$ cat config.mk
export PLATFORM = ihp-sg13g2
export DESIGN_NAME = stream_demux1xn_flat
export DESIGN_NICKNAME = d
export VERILOG_FILES = /design/src/rtl/stream_demux1xn_if.sv /design/src/rtl/stream_demux1xn.sv /design/src/flat_wrapper.sv
export SDC_FILE = /design/constraint.sdc
export NUM_CORES = 1
export LEC_CHECK = 0
export BUFFER_PORTS_ARGS = -buffer_cell sg13g2_buf_2
export CAP_MARGIN = 20
export CORE_UTILIZATION = 44
export DETAILED_ROUTE_END_ITERATION = 10
export HOLD_SLACK_MARGIN = 0.08
export PLACE_DENSITY = 0.87
export SLEW_MARGIN = 15
export SYNTH_ARGS = -nofsm -noshare
export SYNTH_HDL_FRONTEND = slang
export SYNTH_SLANG_ARGS = --single-unit
$ cat constraint.sdc
create_clock -name clk -period 1 [get_ports clk]
set_input_delay 0.2 -clock clk [delete_from_list [all_inputs] [get_ports clk]]
set_output_delay 0.2 -clock clk [all_outputs]
set_load 0.1 [all_outputs]
$ cat src/rtl/stream_demux1xn_if.sv
// Valid/ready bundle for the 1-to-N stream demultiplexer: one input stream
// plus N flattened output streams. The master side is the packet source and
// the consumers; the slave side is the demultiplexer itself.
interface stream_demux1xn_if #(
  parameter int unsigned WIDTH = 8,
  parameter int unsigned N_OUT = 3,
  parameter int unsigned SEL_W = 2
);
  logic [WIDTH-1:0]       s_data;
  logic                   s_valid;
  logic                   s_last;
  logic                   s_ready;
  logic [SEL_W-1:0]       sel;
  logic [N_OUT*WIDTH-1:0] m_data;
  logic [N_OUT-1:0]       m_valid;
  logic [N_OUT-1:0]       m_last;
  logic [N_OUT-1:0]       m_ready;

  modport master (
    output s_data, s_valid, s_last, sel, m_ready,
    input  s_ready, m_data, m_valid, m_last
  );

  modport slave (
    input  s_data, s_valid, s_last, sel, m_ready,
    output s_ready, m_data, m_valid, m_last
  );
endinterface

$ cat src/rtl/stream_demux1xn.sv
// Registered 1-to-N packet demultiplexer. The destination is taken from sel
// on a packet's first beat and held until its last beat. Packets addressed
// to a port that does not exist are swallowed and counted in drop_cnt.
module stream_demux1xn #(
  parameter int unsigned WIDTH = 8,
  parameter int unsigned N_OUT = 3,
  parameter int unsigned SEL_W = 2
) (
  input  logic                clk,
  input  logic                rst_n,
  stream_demux1xn_if.slave    bus,
  output logic                busy,
  output logic [7:0]          drop_cnt
);

  typedef enum logic [1:0] {StIdle, StPkt, StDrop} state_e;

  state_e           state_q, state_d;
  logic [WIDTH-1:0] data_q, data_d;
  logic             last_q, last_d;
  logic             hv_q, hv_d;
  logic [SEL_W-1:0] dest_q, dest_d;
  logic [7:0]       drop_cnt_q, drop_cnt_d;

  logic ready_dest;
  logic drain;
  logic accept;
  logic sel_ok;
  logic load;
  logic drop_done;

  // Ready of the port currently holding the beat; unselected ports are ignored.
  always_comb begin
    ready_dest = 1'b0;
    for (int i = 0; i < N_OUT; i++) begin
      if (dest_q == SEL_W'(i)) ready_dest = bus.m_ready[i];
    end
  end

  assign drain       = hv_q && ready_dest;
  // Drop state swallows beats unconditionally; otherwise fill as the register drains.
  assign bus.s_ready = (state_q == StDrop) || !hv_q || ready_dest;
  assign accept      = bus.s_valid && bus.s_ready;
  assign sel_ok      = 32'(bus.sel) < N_OUT;

  // Packet FSM and holding-register next state.
  always_comb begin
    state_d    = state_q;
    data_d     = data_q;
    last_d     = last_q;
    hv_d       = hv_q;
    dest_d     = dest_q;
    drop_cnt_d = drop_cnt_q;
    load       = 1'b0;
    drop_done  = 1'b0;

    if (drain) hv_d = 1'b0;

    if (accept) begin
      unique case (state_q)
        StIdle: begin
          if (sel_ok) begin
            load   = 1'b1;
            dest_d = bus.sel;
            if (!bus.s_last) state_d = StPkt;
          end else if (bus.s_last) begin
            drop_done = 1'b1;
          end else begin
            state_d = StDrop;
          end
        end
        StPkt: begin
          load = 1'b1;
          if (bus.s_last) state_d = StIdle;
        end
        StDrop: begin
          if (bus.s_last) begin
            drop_done = 1'b1;
            state_d   = StIdle;
          end
        end
        default: state_d = StIdle;
      endcase
    end

    // A load wins over a same-cycle drain: pass-through without a bubble.
    if (load) begin
      hv_d   = 1'b1;
      data_d = bus.s_data;
      last_d = bus.s_last;
    end

    if (drop_done && (drop_cnt_q != 8'hFF)) drop_cnt_d = drop_cnt_q + 8'd1;
  end

  // State and holding register.
  always_ff @(posedge clk or negedge rst_n) begin
    if (!rst_n) begin
      state_q    <= StIdle;
      data_q     <= '0;
      last_q     <= 1'b0;
      hv_q       <= 1'b0;
      dest_q     <= '0;
      drop_cnt_q <= 8'd0;
    end else begin
      state_q    <= state_d;
      data_q     <= data_d;
      last_q     <= last_d;
      hv_q       <= hv_d;
      dest_q     <= dest_d;
      drop_cnt_q <= drop_cnt_d;
    end
  end

  // Fan the holding register out to the selected port only.
  always_comb begin
    bus.m_valid = '0;
    bus.m_last  = '0;
    bus.m_data  = '0;
    for (int i = 0; i < N_OUT; i++) begin
      if (hv_q && (dest_q == SEL_W'(i))) begin
        bus.m_valid[i]               = 1'b1;
        bus.m_last[i]                = last_q;
        bus.m_data[i*WIDTH +: WIDTH] = data_q;
      end
    end
  end

  assign busy     = (state_q != StIdle);
  assign drop_cnt = drop_cnt_q;

endmodule

$ cat src/flat_wrapper.sv
// flat-port wrapper written by rule: the top's interface ports become plain ports
module stream_demux1xn_flat 
#(
  parameter int unsigned WIDTH = 8,
  parameter int unsigned N_OUT = 3,
  parameter int unsigned SEL_W = 2
)
  (clk, rst_n, busy, drop_cnt, bus_s_data, bus_s_valid, bus_s_last, bus_sel, bus_m_ready, bus_s_ready, bus_m_data, bus_m_valid, bus_m_last);
  stream_demux1xn_if #(.WIDTH(WIDTH), .N_OUT(N_OUT), .SEL_W(SEL_W)) bus_i ();
  input  logic clk;
  input  logic rst_n;
  output logic busy;
  output logic [7:0] drop_cnt;
  input wire logic [$bits(bus_i.s_data)-1:0] bus_s_data;
  input wire logic [$bits(bus_i.s_valid)-1:0] bus_s_valid;
  input wire logic [$bits(bus_i.s_last)-1:0] bus_s_last;
  input wire logic [$bits(bus_i.sel)-1:0] bus_sel;
  input wire logic [$bits(bus_i.m_ready)-1:0] bus_m_ready;
  output wire logic [$bits(bus_i.s_ready)-1:0] bus_s_ready;
  output wire logic [$bits(bus_i.m_data)-1:0] bus_m_data;
  output wire logic [$bits(bus_i.m_valid)-1:0] bus_m_valid;
  output wire logic [$bits(bus_i.m_last)-1:0] bus_m_last;
  assign bus_i.s_data = bus_s_data;
  assign bus_i.s_valid = bus_s_valid;
  assign bus_i.s_last = bus_s_last;
  assign bus_i.sel = bus_sel;
  assign bus_i.m_ready = bus_m_ready;
  assign bus_s_ready = bus_i.s_ready;
  assign bus_m_data = bus_i.m_data;
  assign bus_m_valid = bus_i.m_valid;
  assign bus_m_last = bus_i.m_last;
  stream_demux1xn #(.WIDTH(WIDTH), .N_OUT(N_OUT), .SEL_W(SEL_W)) u_core (.clk(clk), .rst_n(rst_n), .bus(bus_i), .busy(busy), .drop_cnt(drop_cnt));
endmodule
# Yosys cells after proc, flatten, opt, wreduce, memory -nomap -nowiden
# Index checks and enable logic that the tools add are counted.
dict set report op_classes {
  reduce_logical 16
  n_eq_ne 7
  n_addsub 1
  order_cmp 1
  n_mux 26
}
# operator count
set ops {}
lappend ops {{$mux W8} 3}
lappend ops {{$mux W1} 16}
lappend ops {{$add A8 B1 Y8 const B} 1}
lappend ops {{$mux W2} 4}
lappend ops {{$ne A8 B8 Y1 const B} 1}
lappend ops {{$logic_and A1 B1 Y1} 6}
lappend ops {{$reduce_and A3 Y1} 2}
lappend ops {{$eq A2 B1 Y1 const B} 2}
lappend ops {{$eq A2 B2 Y1 const B} 2}
lappend ops {{$logic_not A2 Y1} 2}
lappend ops {{$pmux W1 S2} 2}
lappend ops {{$pmux W2 S2} 1}
lappend ops {{$reduce_bool A2 Y1} 2}
lappend ops {{$logic_or A1 B1 Y1} 2}
lappend ops {{$lt A2 B2 Y1 const B} 1}
lappend ops {{$ne A2 B1 Y1 const B} 1}
lappend ops {{$ne A2 B2 Y1 const B} 1}
lappend ops {{$reduce_or A2 Y1} 1}
lappend ops {{$logic_not A1 Y1} 1}
dict set report totals {
  output_inout_bits 40
  wordCells 57
  regBits 22
  input_bits 17
}

# Depth between registers and ports, before layout
# Gate-level depths: netlist (run 1).
dict set report logic_depth {
  depth_word 8
  ltp_mapped 6
  depth_no_buf 4
}

# Worst setup path before layout (run 1)
# No wires, ideal clock.
dict set report synth_timing {
  path_type {reg-to-output}
  startpoint {reg u_core.dest_q[1]}
  endpoint {out bus_m_data[16]}
  arrival_ns 1.402
  path_buffers 0
  path_stages_with_launch 4
  setup_slack_ns -0.602
  path_cell_list {dfrbpq_1 > inv_1 > nor3_2 > and2_1}
}
dict set report synth_between {
  elab_chain_len 3
}
# element line
set synth_rtl {}
lappend synth_rtl {{start: declaration} stream_demux1xn.sv:22} ;# logic [SEL_W-1:0] dest_q, dest_d;
lappend synth_rtl {{start signal: assignment} stream_demux1xn.sv:110} ;# dest_q <= dest_d;
lappend synth_rtl {{$eq A2 B2 Y1} stream_demux1xn.sv:121} ;# if (hv_q && (dest_q == SEL_W'(i))) begin
lappend synth_rtl {{$logic_and A1 B1 Y1} stream_demux1xn.sv:121}
lappend synth_rtl {{$mux W8} stream_demux1xn.sv:121}
lappend synth_rtl {{end: declaration} flat_wrapper.sv:20} ;# output wire logic [$bits(bus_i.m_data)-1:0] bus_m_data;
# No other way between the ends.

# Final worst setup path (run 1)
dict set report layout_timing {
  startpoint {reg u_core.dest_q[0]}
  endpoint {reg u_core.data_q[1]}
}
dict set report layout_between {
  elab_chain_len 7
}
# element line
set layout_rtl {}
lappend layout_rtl {{$logic_not A2 Y1} stream_demux1xn.sv:36} ;# if (dest_q == SEL_W'(i)) ready_dest = bus.m_ready[i];
lappend layout_rtl {{$mux W1 (2 in a row)} stream_demux1xn.sv:36}
lappend layout_rtl {{$mux W1 (*)} stream_demux1xn.sv:36}
lappend layout_rtl {{$logic_or A1 B1 Y1 (*)} stream_demux1xn.sv:42} ;# assign bus.s_ready = (state_q == StDrop) || !hv_q || ready_dest;
lappend layout_rtl {{$logic_and A1 B1 Y1 (*)} stream_demux1xn.sv:43} ;# assign accept = bus.s_valid && bus.s_ready;
lappend layout_rtl {{$mux W1 (*)} stream_demux1xn.sv:59} ;# if (accept) begin
lappend layout_rtl {{end signal: assignment} stream_demux1xn.sv:107} ;# data_q <= data_d;
lappend layout_rtl {{end: declaration} stream_demux1xn.sv:19} ;# logic [WIDTH-1:0] data_q, data_d;
# Every way passes the cells marked *; elsewhere a longest branch is shown, timed or not.
# A chain may end at the register's enable or synchronous reset.

==> run metrics, run 1 <==
outcome=finished with violations; failing checks=setup timing; first-pass GRT wire length=12.9 mm; row count=18; startpoint types=register; Worst-Skew Late Latency=200 ps; total power=1.64 mW; CTS tree=built; minimum clock period=1390 ps; antenna cells=0; switching share of power=15.4%; CP Capture Point=u_core.data_q[1]; R2R Path Start=u_core.dest_q[0]; Synthesized Nets=145; First DRT Iteration DRCs=185; wire per inst=38.7 um; WP data arrival=1460 ps; Syn Area/Cell=17.4 sq um; CP max-delay cell=dfrbpq_2; final wirelength=8.59 mm; largest net degree at the start of global routing=9; final core utilization=93.0%; Seq pwr share=70.8%; post-route insts no fill=222; Worst Hold Class=input pin to register; leading register cell type out of synthesis=dfrbpq_1; vias in the first global route=1,541; CP Launch Point=u_core.dest_q[0]; layout cell share with drive strength beyond 1=62.6%; ordered cell list for the critical path=buf_2 -> nor2b_2 -> a221oi_1 -> buf_2 -> buf_1 -> buf_8 -> nor3_2 -> buf_2 -> mux2_1; IO Count=57; critical path class=register to register; Die Y=106 um; VDD IR max=7.86 mV; IO buf count=56; CTS Buffer Depth=2; Gate Count Post-Synth=128; total grt overflow=0; Setup violations, final=54; Area Growth Syn to Fin=100%; Global Route Usage Sum=11.3%; layout net count=238; Post-Syn Area=0.00223 sq mm; clock sink count=22; Max Fclk=721 MHz; Seq/Total Area, Yosys=48.4%; final hold slack=192 ps; Slew HR=90.2%; PD cells=367 mW/mm^2; r2r endpoint=u_core.data_q[1]; Worst Skew=11.6 ps; final hold vios=0; Worst setup EP type=register; Switch Pwr=252 uW; Least-Margin Pin Slew=245 ps; CP dominant cell by count=buf_2; wire length on Metal2=4.30 mm; Pre-Repair DR Iteration Count=4; crit-path max cell delay=210 ps; Reg2Reg Depth=9; Req. time, crit path=1080 ps; cts hold-fix bufs=0; final worst path period share=139%; part of the power in the clock network=25.9%; Syn. warnings=1; Leakage=99.0 nW; Comb pwr share=3.3%; Core Area=0.00480 sq mm; DP Area=0.00412 sq mm; worst setup margin=-387 ps; Internal Power=1.38 mW; Detail Route Metal4 WL=1.20 mm; Taps Inserted=0; ANT nets after route=0; R2R Setup Slk=-390 ps; Synth Register Bits=22; Max Cap Viol=0; Inst Count DP=203; DIE WIDTH=106 um; Initial Utilization=46.4%; HPWL after detailed placement=5.55 mm; initial antenna violation count=0; Num CTS Buffers=5; via count=1,510; Design Area, Final=0.00446 sq mm; drt drc=0; max-fanout violation count=0; crit-path max FO=3; Final GP Congestion=0.496; Final Slew Violations=0; RSZ-0062 raised after global routing=true; depth of the CTS H-tree=2; Metal3 routed WL=3.10 mm; post-synth cell types=24; root buffer cell=buf_4; die area=0.0113 sq mm; vias per std cell=6.80; Worst-path clk slew=50 ps
cells by family after synthesis:
group	count (synthesis)	synth area share, %
mux	13	10.6
simple gates	65	28.4
compound gates	11	5.70
xor+xnor	4	2.61
buf+inv	13	4.32
flops	22	48.4
synth_stat cells, types with 4 or more instances:
master    instances  area (sq um)
or2_1             4          36.3
nor4_1            4          43.5
and2_1           28           254
nor3_1            5          45.4
mux2_1           13           236
nor3_2            4          65.3
inv_1             9          49.0
nand3b_1          4          50.8
dfrbpq_1         22          1080
nor2_1            4          29.0
power by group through the flow:
stage,clock (mW),sequential [mW],combinational [mW]
2_1_floorplan,0,1.17,0.00604
3_3_place_gp,0,1.17,0.0454
3_5_place_dp,0,1.17,0.0492
4_1_cts,0.413,1.16,0.0503
5_1_grt,0.467,1.16,0.0571
6_report,0.424,1.16,0.0535
cell type report:
class / instances / area (sq um)
timing repair buffer: 90 / 2030
multi-input combinational: 93 / 1190
sequential: 22 / 1100
fill: 97 / 337
clock buffer: 6 / 79.8
inverter: 9 / 54.4
clock inverter: 2 / 10.9
metal layers:
layer	part of all wire (%)	up-vias	global-route usage [%]
Metal1	-	639	-
Metal2	50	726	31.2
Metal3	36	145	14.0
Metal4	14	0	2.54
Metal5	0	-	0
state kept, by name, indices dropped and copies added, names as in the netlist:
register,cells
u_core.data_q,8
u_core.dest_q,2
u_core.drop_cnt,8
u_core.hv_q,1
u_core.last_q,1
u_core.state_q,2
per-stage QoR:
step / TNS, ps / setup WS, ps
final: -14440 / -387
after detailed placement: -3920 / -141
after global routing: -17070 / -437
after floorplan: -13430 / -471
after CTS: -11140 / -321
after global placement: -933 / -71.8
critical path, delay by kind of cell, from the launching register on:
kind,cells,cell delay [ps]
compound gates,1,110
buf+inv,5,510
flops,1,210
mux,1,180
simple gates,2,250
worst min path at each step:
stage | from | to | slack [ps] | cells past startpoint
after floorplan | rst_n | u_core.data_q[0] | 300 | 0
final | bus_s_data[4] | u_core.data_q[4] | 190 | 2
after detailed placement | u_core.drop_cnt[3] | u_core.drop_cnt[3] | 290 | 1
after global routing | bus_s_data[4] | u_core.data_q[4] | 170 | 2
after CTS | bus_s_data[4] | u_core.data_q[4] | 190 | 2
after global placement | u_core.drop_cnt[3] | u_core.drop_cnt[3] | 270 | 1
what timing repair did:
action,CTS,global route
pin swaps,19,8
endpoints found under the setup margin,54,54
gates resized for setup,23,5
setup buffers,9,4
placed cells by master (no fill, tap or decap), types with 4 or more instances in the layout:
| cell type | synthesis | routed |
|---|---|---|
| nand3b_1 | 4 | 4 |
| dfrbpq_1 | 22 | 11 |
| nor3_2 | 4 | 9 |
| inv_1 | 9 | 8 |
| buf_2 | 1 | 35 |
| and2_2 | 0 | 27 |
| buf_4 | 0 | 7 |
| buf_16 | 0 | 29 |
| dfrbpq_2 | 0 | 11 |
| nor4_2 | 0 | 4 |
| buf_1 | 2 | 13 |
| mux2_1 | 13 | 13 |
| or2_1 | 4 | 4 |
| buf_8 | 1 | 12 |
No activity file was read; power rests on OpenSTA's default activity.
==> run 2, diff against run 1 <==
--- a/config.mk
+++ b/config.mk
@@ -9,6 +9,7 @@
 export CAP_MARGIN = 20
 export CORE_UTILIZATION = 44
 export DETAILED_ROUTE_END_ITERATION = 10
+export GPL_TIMING_DRIVEN = 0
 export HOLD_SLACK_MARGIN = 0.08
 export PLACE_DENSITY = 0.87
 export SLEW_MARGIN = 15
==> run 2 against run 1 <==
Net effect: the flow still finishes with violations (setup timing); non-clock buffer count rose by 2; utilization fell by 11 points; clock skew fell by 6.0 ps; critical endpoint is now bus_s_ready; largest cell class unchanged.
==> run metrics, run 2 (synthesized netlist as in run 1, its figures left out) <==
minimum clock period=1350 ps; Final GP Congestion=0.509; vias in the first global route=1,357; Least-Margin Pin Slew=258 ps; Metal3 routed WL=2.54 mm; pre-CTS worst setup slack=-305 ps; Worst Hold Class=input pin to register; IO Count=57; Final Slew Violations=0; ANT nets after route=0; worst setup margin=-349 ps; total grt overflow=0; Max Cap Viol=0; drt drc=0; final hold vios=0; row count=18; Worst Skew=5.59 ps; wire per inst=34.2 um; Initial Utilization=46.4%; CTS tree=built; Detail Route Metal4 WL=748 um; Worst-path clk slew=50 ps; failing checks=setup timing; Max Fclk=741 MHz; wire length on Metal2=4.35 mm; max-fanout violation count=0; layout cell share with drive strength beyond 1=58.9%; commonest non-fill, non-tap cell in the layout=buf_8; crit-path max FO=3; CTS Buffer Depth=2; VDD IR max=5.01 mV; First DRT Iteration DRCs=179; Worst-Skew Late Latency=200 ps; Num CTS Buffers=5; Leakage=112 nW; WP data arrival=1150 ps; root buffer cell=buf_4; layout net count=240; Req. time, crit path=800 ps; most frequent cells in the layout=34 x buf_8, 32 x buf_2, 27 x and2_2; startpoint types=register; PD cells=413 mW/mm^2; IO buf count=56; Worst setup EP type=primary output; Area Growth Syn to Fin=76.9%; Top Layer Used=Metal5; clock sink count=22; HPWL after detailed placement=4.33 mm; final hold slack=197 ps; final worst path period share=135%; die area=0.0113 sq mm; Layout fillers=148; setup_tns=-13,350 ps; outcome=finished with violations; antenna cells=0; largest net degree at the start of global routing=9; first-pass GRT wire length=11.0 mm; DIE WIDTH=106 um; vias per std cell=6.49; final wirelength=7.65 mm; final core utilization=82.0%; Die Y=106 um; depth of the CTS H-tree=2; initial antenna violation count=0; via count=1,453; Slew HR=89.7%; Setup violations, final=53; Pre-Repair DR Iteration Count=4; critical path class=register to primary output; Core Area=0.00480 sq mm; Global Route Usage Sum=9.52%; Taps Inserted=0; RSZ-0062 raised after global routing=true
run 2: cell count changes in the layout (fill, tap and decap cells not counted), sizes merged:
cell,change
buf,+2
run 2: final timing paths:
path,startpoint,to,slack [ps],cells after the start
setup / recovery,u_core.dest_q[0],bus_s_ready,-350,8
hold / removal,bus_s_data[1],u_core.data_q[1],200,2
setup reg to reg,u_core.dest_q[0],u_core.data_q[0],-340,11
hold reg to reg,u_core.drop_cnt[3],u_core.drop_cnt[3],290,1
max in group asynchronous,rst_n,u_core.data_q[4],330,3
min in group asynchronous,rst_n,u_core.drop_cnt[7],350,2
run 2: stage by stage:
step	cell area (sq um)	std cells	power, mW
final	3940	224	1.62
after detailed placement	2900	193	1.22
after CTS	3820	221	1.61
after global routing	3940	224	1.67
after global placement	2830	184	1.21
after floorplan	2320	128	1.18
run 2: metal layers:
layer   vias up  global-route usage [%]
Metal3      106                    10.9
Metal2      698                    29.2
Metal4        4                   0.351
Metal1      645                       -
Metal5        -                       0
run 2: cell type report:
type / instances / area (sq um) / area share [%]
multi-input combinational: 93 / 1180 / 29.9
buffer: 4 / 56.2 / 1.43
inverter: 9 / 54.4 / 1.38
clock buffer: 6 / 79.8 / 2.03
sequential: 22 / 1100 / 27.9
clock inverter: 2 / 10.9 / 0.276
timing repair buffer: 88 / 1460 / 37.1
run 2: timing repair:
action / 4_1_cts / 5_1_grt
resized for setup: 95 / 9
pin swaps: 12 / 5
gates cloned: 0 / 0
setup buffers: 22 / 6
hold buffers: 0 / 0
setup endpoints to repair: 54 / 54
run 2: critical path, cell delays in order, from the launching register on:
cell and delay [ps]:
dfrbpq_2 200, buf_2 90, buf_8 80, nor2b_2 40, a221oi_1 140, buf_2 130, buf_8 80, o21ai_1 70
buf_8 130
run 2: power by group:
group | switching [mW] | internal, mW
Clock | 0.214 | 0.202
Combinational | 0.0278 | 0.0224
Sequential | 0 | 1.16
==> run 3, diff against run 2 <==
--- a/config.mk
+++ b/config.mk
@@ -5,6 +5,7 @@
 export SDC_FILE = /design/constraint.sdc
 export NUM_CORES = 1
 export LEC_CHECK = 0
+export ABC_AREA = 1
 export BUFFER_PORTS_ARGS = -buffer_cell sg13g2_buf_2
 export CAP_MARGIN = 20
 export CORE_UTILIZATION = 44
==> run 3 against run 2 <==
Net effect: the run still ends with setup timing unresolved; design area increased by 12%; total power increased to 4.2 times the previous value; sequential share of layout area decreased by 3.1 points; fmax increased by 7.4%; die area increased by 0.71%; sequential power increased by 59%; area after synthesis increased by 1.1%; clock power about the same; clock skew about the same; critical endpoint is now bus_m_data[20]; largest cell class unchanged.
==> run metrics, run 3 <==
commonest non-fill, non-tap cell in the layout=buf_8; synth top area cells=dfrbpq_1 48%, nor2_1 13%, nand2_1 8.4%, inv_1 6.5%, a21oi_1 4.8%; final wirelength=10.0 mm; depth of the CTS H-tree=2; vias per std cell=6.50; Reg2Reg Depth=9; most frequent cells in the layout=41 x buf_8, 38 x nor2_2, 30 x buf_1; largest net degree at the start of global routing=9; CTS tree=built; CP Launch Point=u_core.dest_q[0]; die area=0.0113 sq mm; Leakage=91.8 nW; Taps Inserted=0; Gate Count Post-Synth=169; outcome=finished with violations; Slew HR=88.8%; PD cells=1530 mW/mm^2; Setup violations, final=54; Global Route Usage Sum=9.99%; leading register cell type out of synthesis=dfrbpq_1; Core Area=0.00483 sq mm; post-synth cell types=20; first-pass GRT wire length=11.8 mm; drt drc=0; row count=18; Worst Hold Class=input pin to register; R2R Path Start=u_core.drop_cnt[1]; final hold slack=183 ps; IO buf count=56; VDD IR max=22.6 mV; Syn Area/Cell=13.3 sq um; Area Growth Syn to Fin=96.1%; crit-path max FO=8; vias in the first global route=1,539; Least-Margin Pin Slew=281 ps; IO Count=57; CP Capture Point=bus_m_data[20]; commonest cells in the netlist=41 x nor2_1, 27 x inv_1, 26 x nand2_1, 22 x dfrbpq_1, 12 x a21oi_1; worst setup margin=-257 ps; CTS Buffer Depth=2; critical path class=register to primary output; final worst path period share=126%; startpoint types=register; layout net count=299; Max Cap Viol=0; antenna cells=0; most frequent cell after synthesis=nor2_1; Final Slew Violations=0; root buffer cell=buf_4; initial antenna violation count=0; r2r endpoint=u_core.drop_cnt[3]; ANT nets after route=0; Initial Utilization=46.5%; DIE WIDTH=107 um; Seq/Total Area, Yosys=47.9%; max-fanout violation count=0; final core utilization=91.3%; Syn. warnings=1; Final GP Congestion=0.509; R2R Setup Slk=-230 ps; failing checks=setup timing; clock sink count=22; minimum clock period=1260 ps; Synth top area share=47.9%; Worst Skew=6.05 ps; Synthesized Nets=186; total grt overflow=0; Num CTS Buffers=5; First DRT Iteration DRCs=250; via count=1,834; Worst-Skew Late Latency=190 ps; wire per inst=35.5 um; Post-Syn Area=0.00225 sq mm; leading area contributor after synthesis=dfrbpq_1; Req. time, crit path=800 ps; Worst-path clk slew=50 ps; Synth Register Bits=22; Worst setup EP type=primary output; HPWL after detailed placement=4.30 mm; Pre-Repair DR Iteration Count=5; final hold vios=0; RSZ-0062 raised after global routing=true; Max Fclk=796 MHz; layout cell share with drive strength beyond 1=62.1%; WP data arrival=1060 ps; Die Y=107 um
==> run 3: logic make-up after synthesis <==
kind of cell    Yosys count  synth area share (%)
buf+inv                  29                  7.58
simple gates             93                  33.3
flops                    22                  47.9
compound gates           21                  8.63
xor+xnor                  4                  2.58
==> run 3: what timing repair did <==
item	4_1_cts	5_1_grt
setup buffers	34	12
hold buffers	0	0
resized for setup	113	36
setup endpoints to repair	50	55
pin swaps	34	19
==> run 3: final cells by class <==
cell class	instances	area [sq um]
multi-input cells	118	1280
plain buffers	2	54.4
flip-flops and latches	22	1090
inverters	27	191
fillers	118	421
repair buffers	106	1710
clock buffers	5	72.6
clock inverters	2	10.9
==> run 3: through the flow <==
stage               instances  TNS [ps]  instance area [sq um]  total power [mW]  setup slack (ps)
finish                    282    -10080                   4410              6.75              -257
global route              282    -12540                   4410              6.94              -304
detailed placement        234     -9110                   2990              4.56              -420
floorplan                 169    -19450                   2420              4.00              -544
global placement          225     -4670                   2920              4.48              -222
CTS                       273     -4930                   4110              6.01              -148
==> run 3: where the power goes <==
part	switching [mW]	internal [mW]
sequential	0.193	1.65
clock	0.224	0.191
combinational	2.79	1.70
==> run 3: how the worst min path moves through the flow <==
stage	startpoint	to	slack, ps	cells past startpoint
floorplan	rst_n	u_core.data_q[0]	300	0
global placement	u_core.drop_cnt[3]	u_core.drop_cnt[3]	280	2
detailed placement	u_core.drop_cnt[3]	u_core.drop_cnt[3]	290	2
CTS	bus_sel[1]	u_core.dest_q[1]	180	3
global route	bus_s_data[1]	u_core.data_q[1]	180	3
finish	bus_sel[1]	u_core.dest_q[1]	180	3
==> run 3: worst max-delay path: stages, from the launching register on <==
cell      delay [ps]
dfrbpq_2         240
buf_1            100
nor3_2           150
inv_4             60
buf_8            100
nor2_2            90
buf_8            130
==> run 3: metal layers <==
metal   vias up  share of wire (%)  track usage, %  wire length (um)
Metal4       11                 12            1.04              1150
Metal2      902                 52            28.1              5190
Metal3      149                 36            12.9              3610
Metal1      772                  -               -                 -
Metal5        -               0.55               0                55
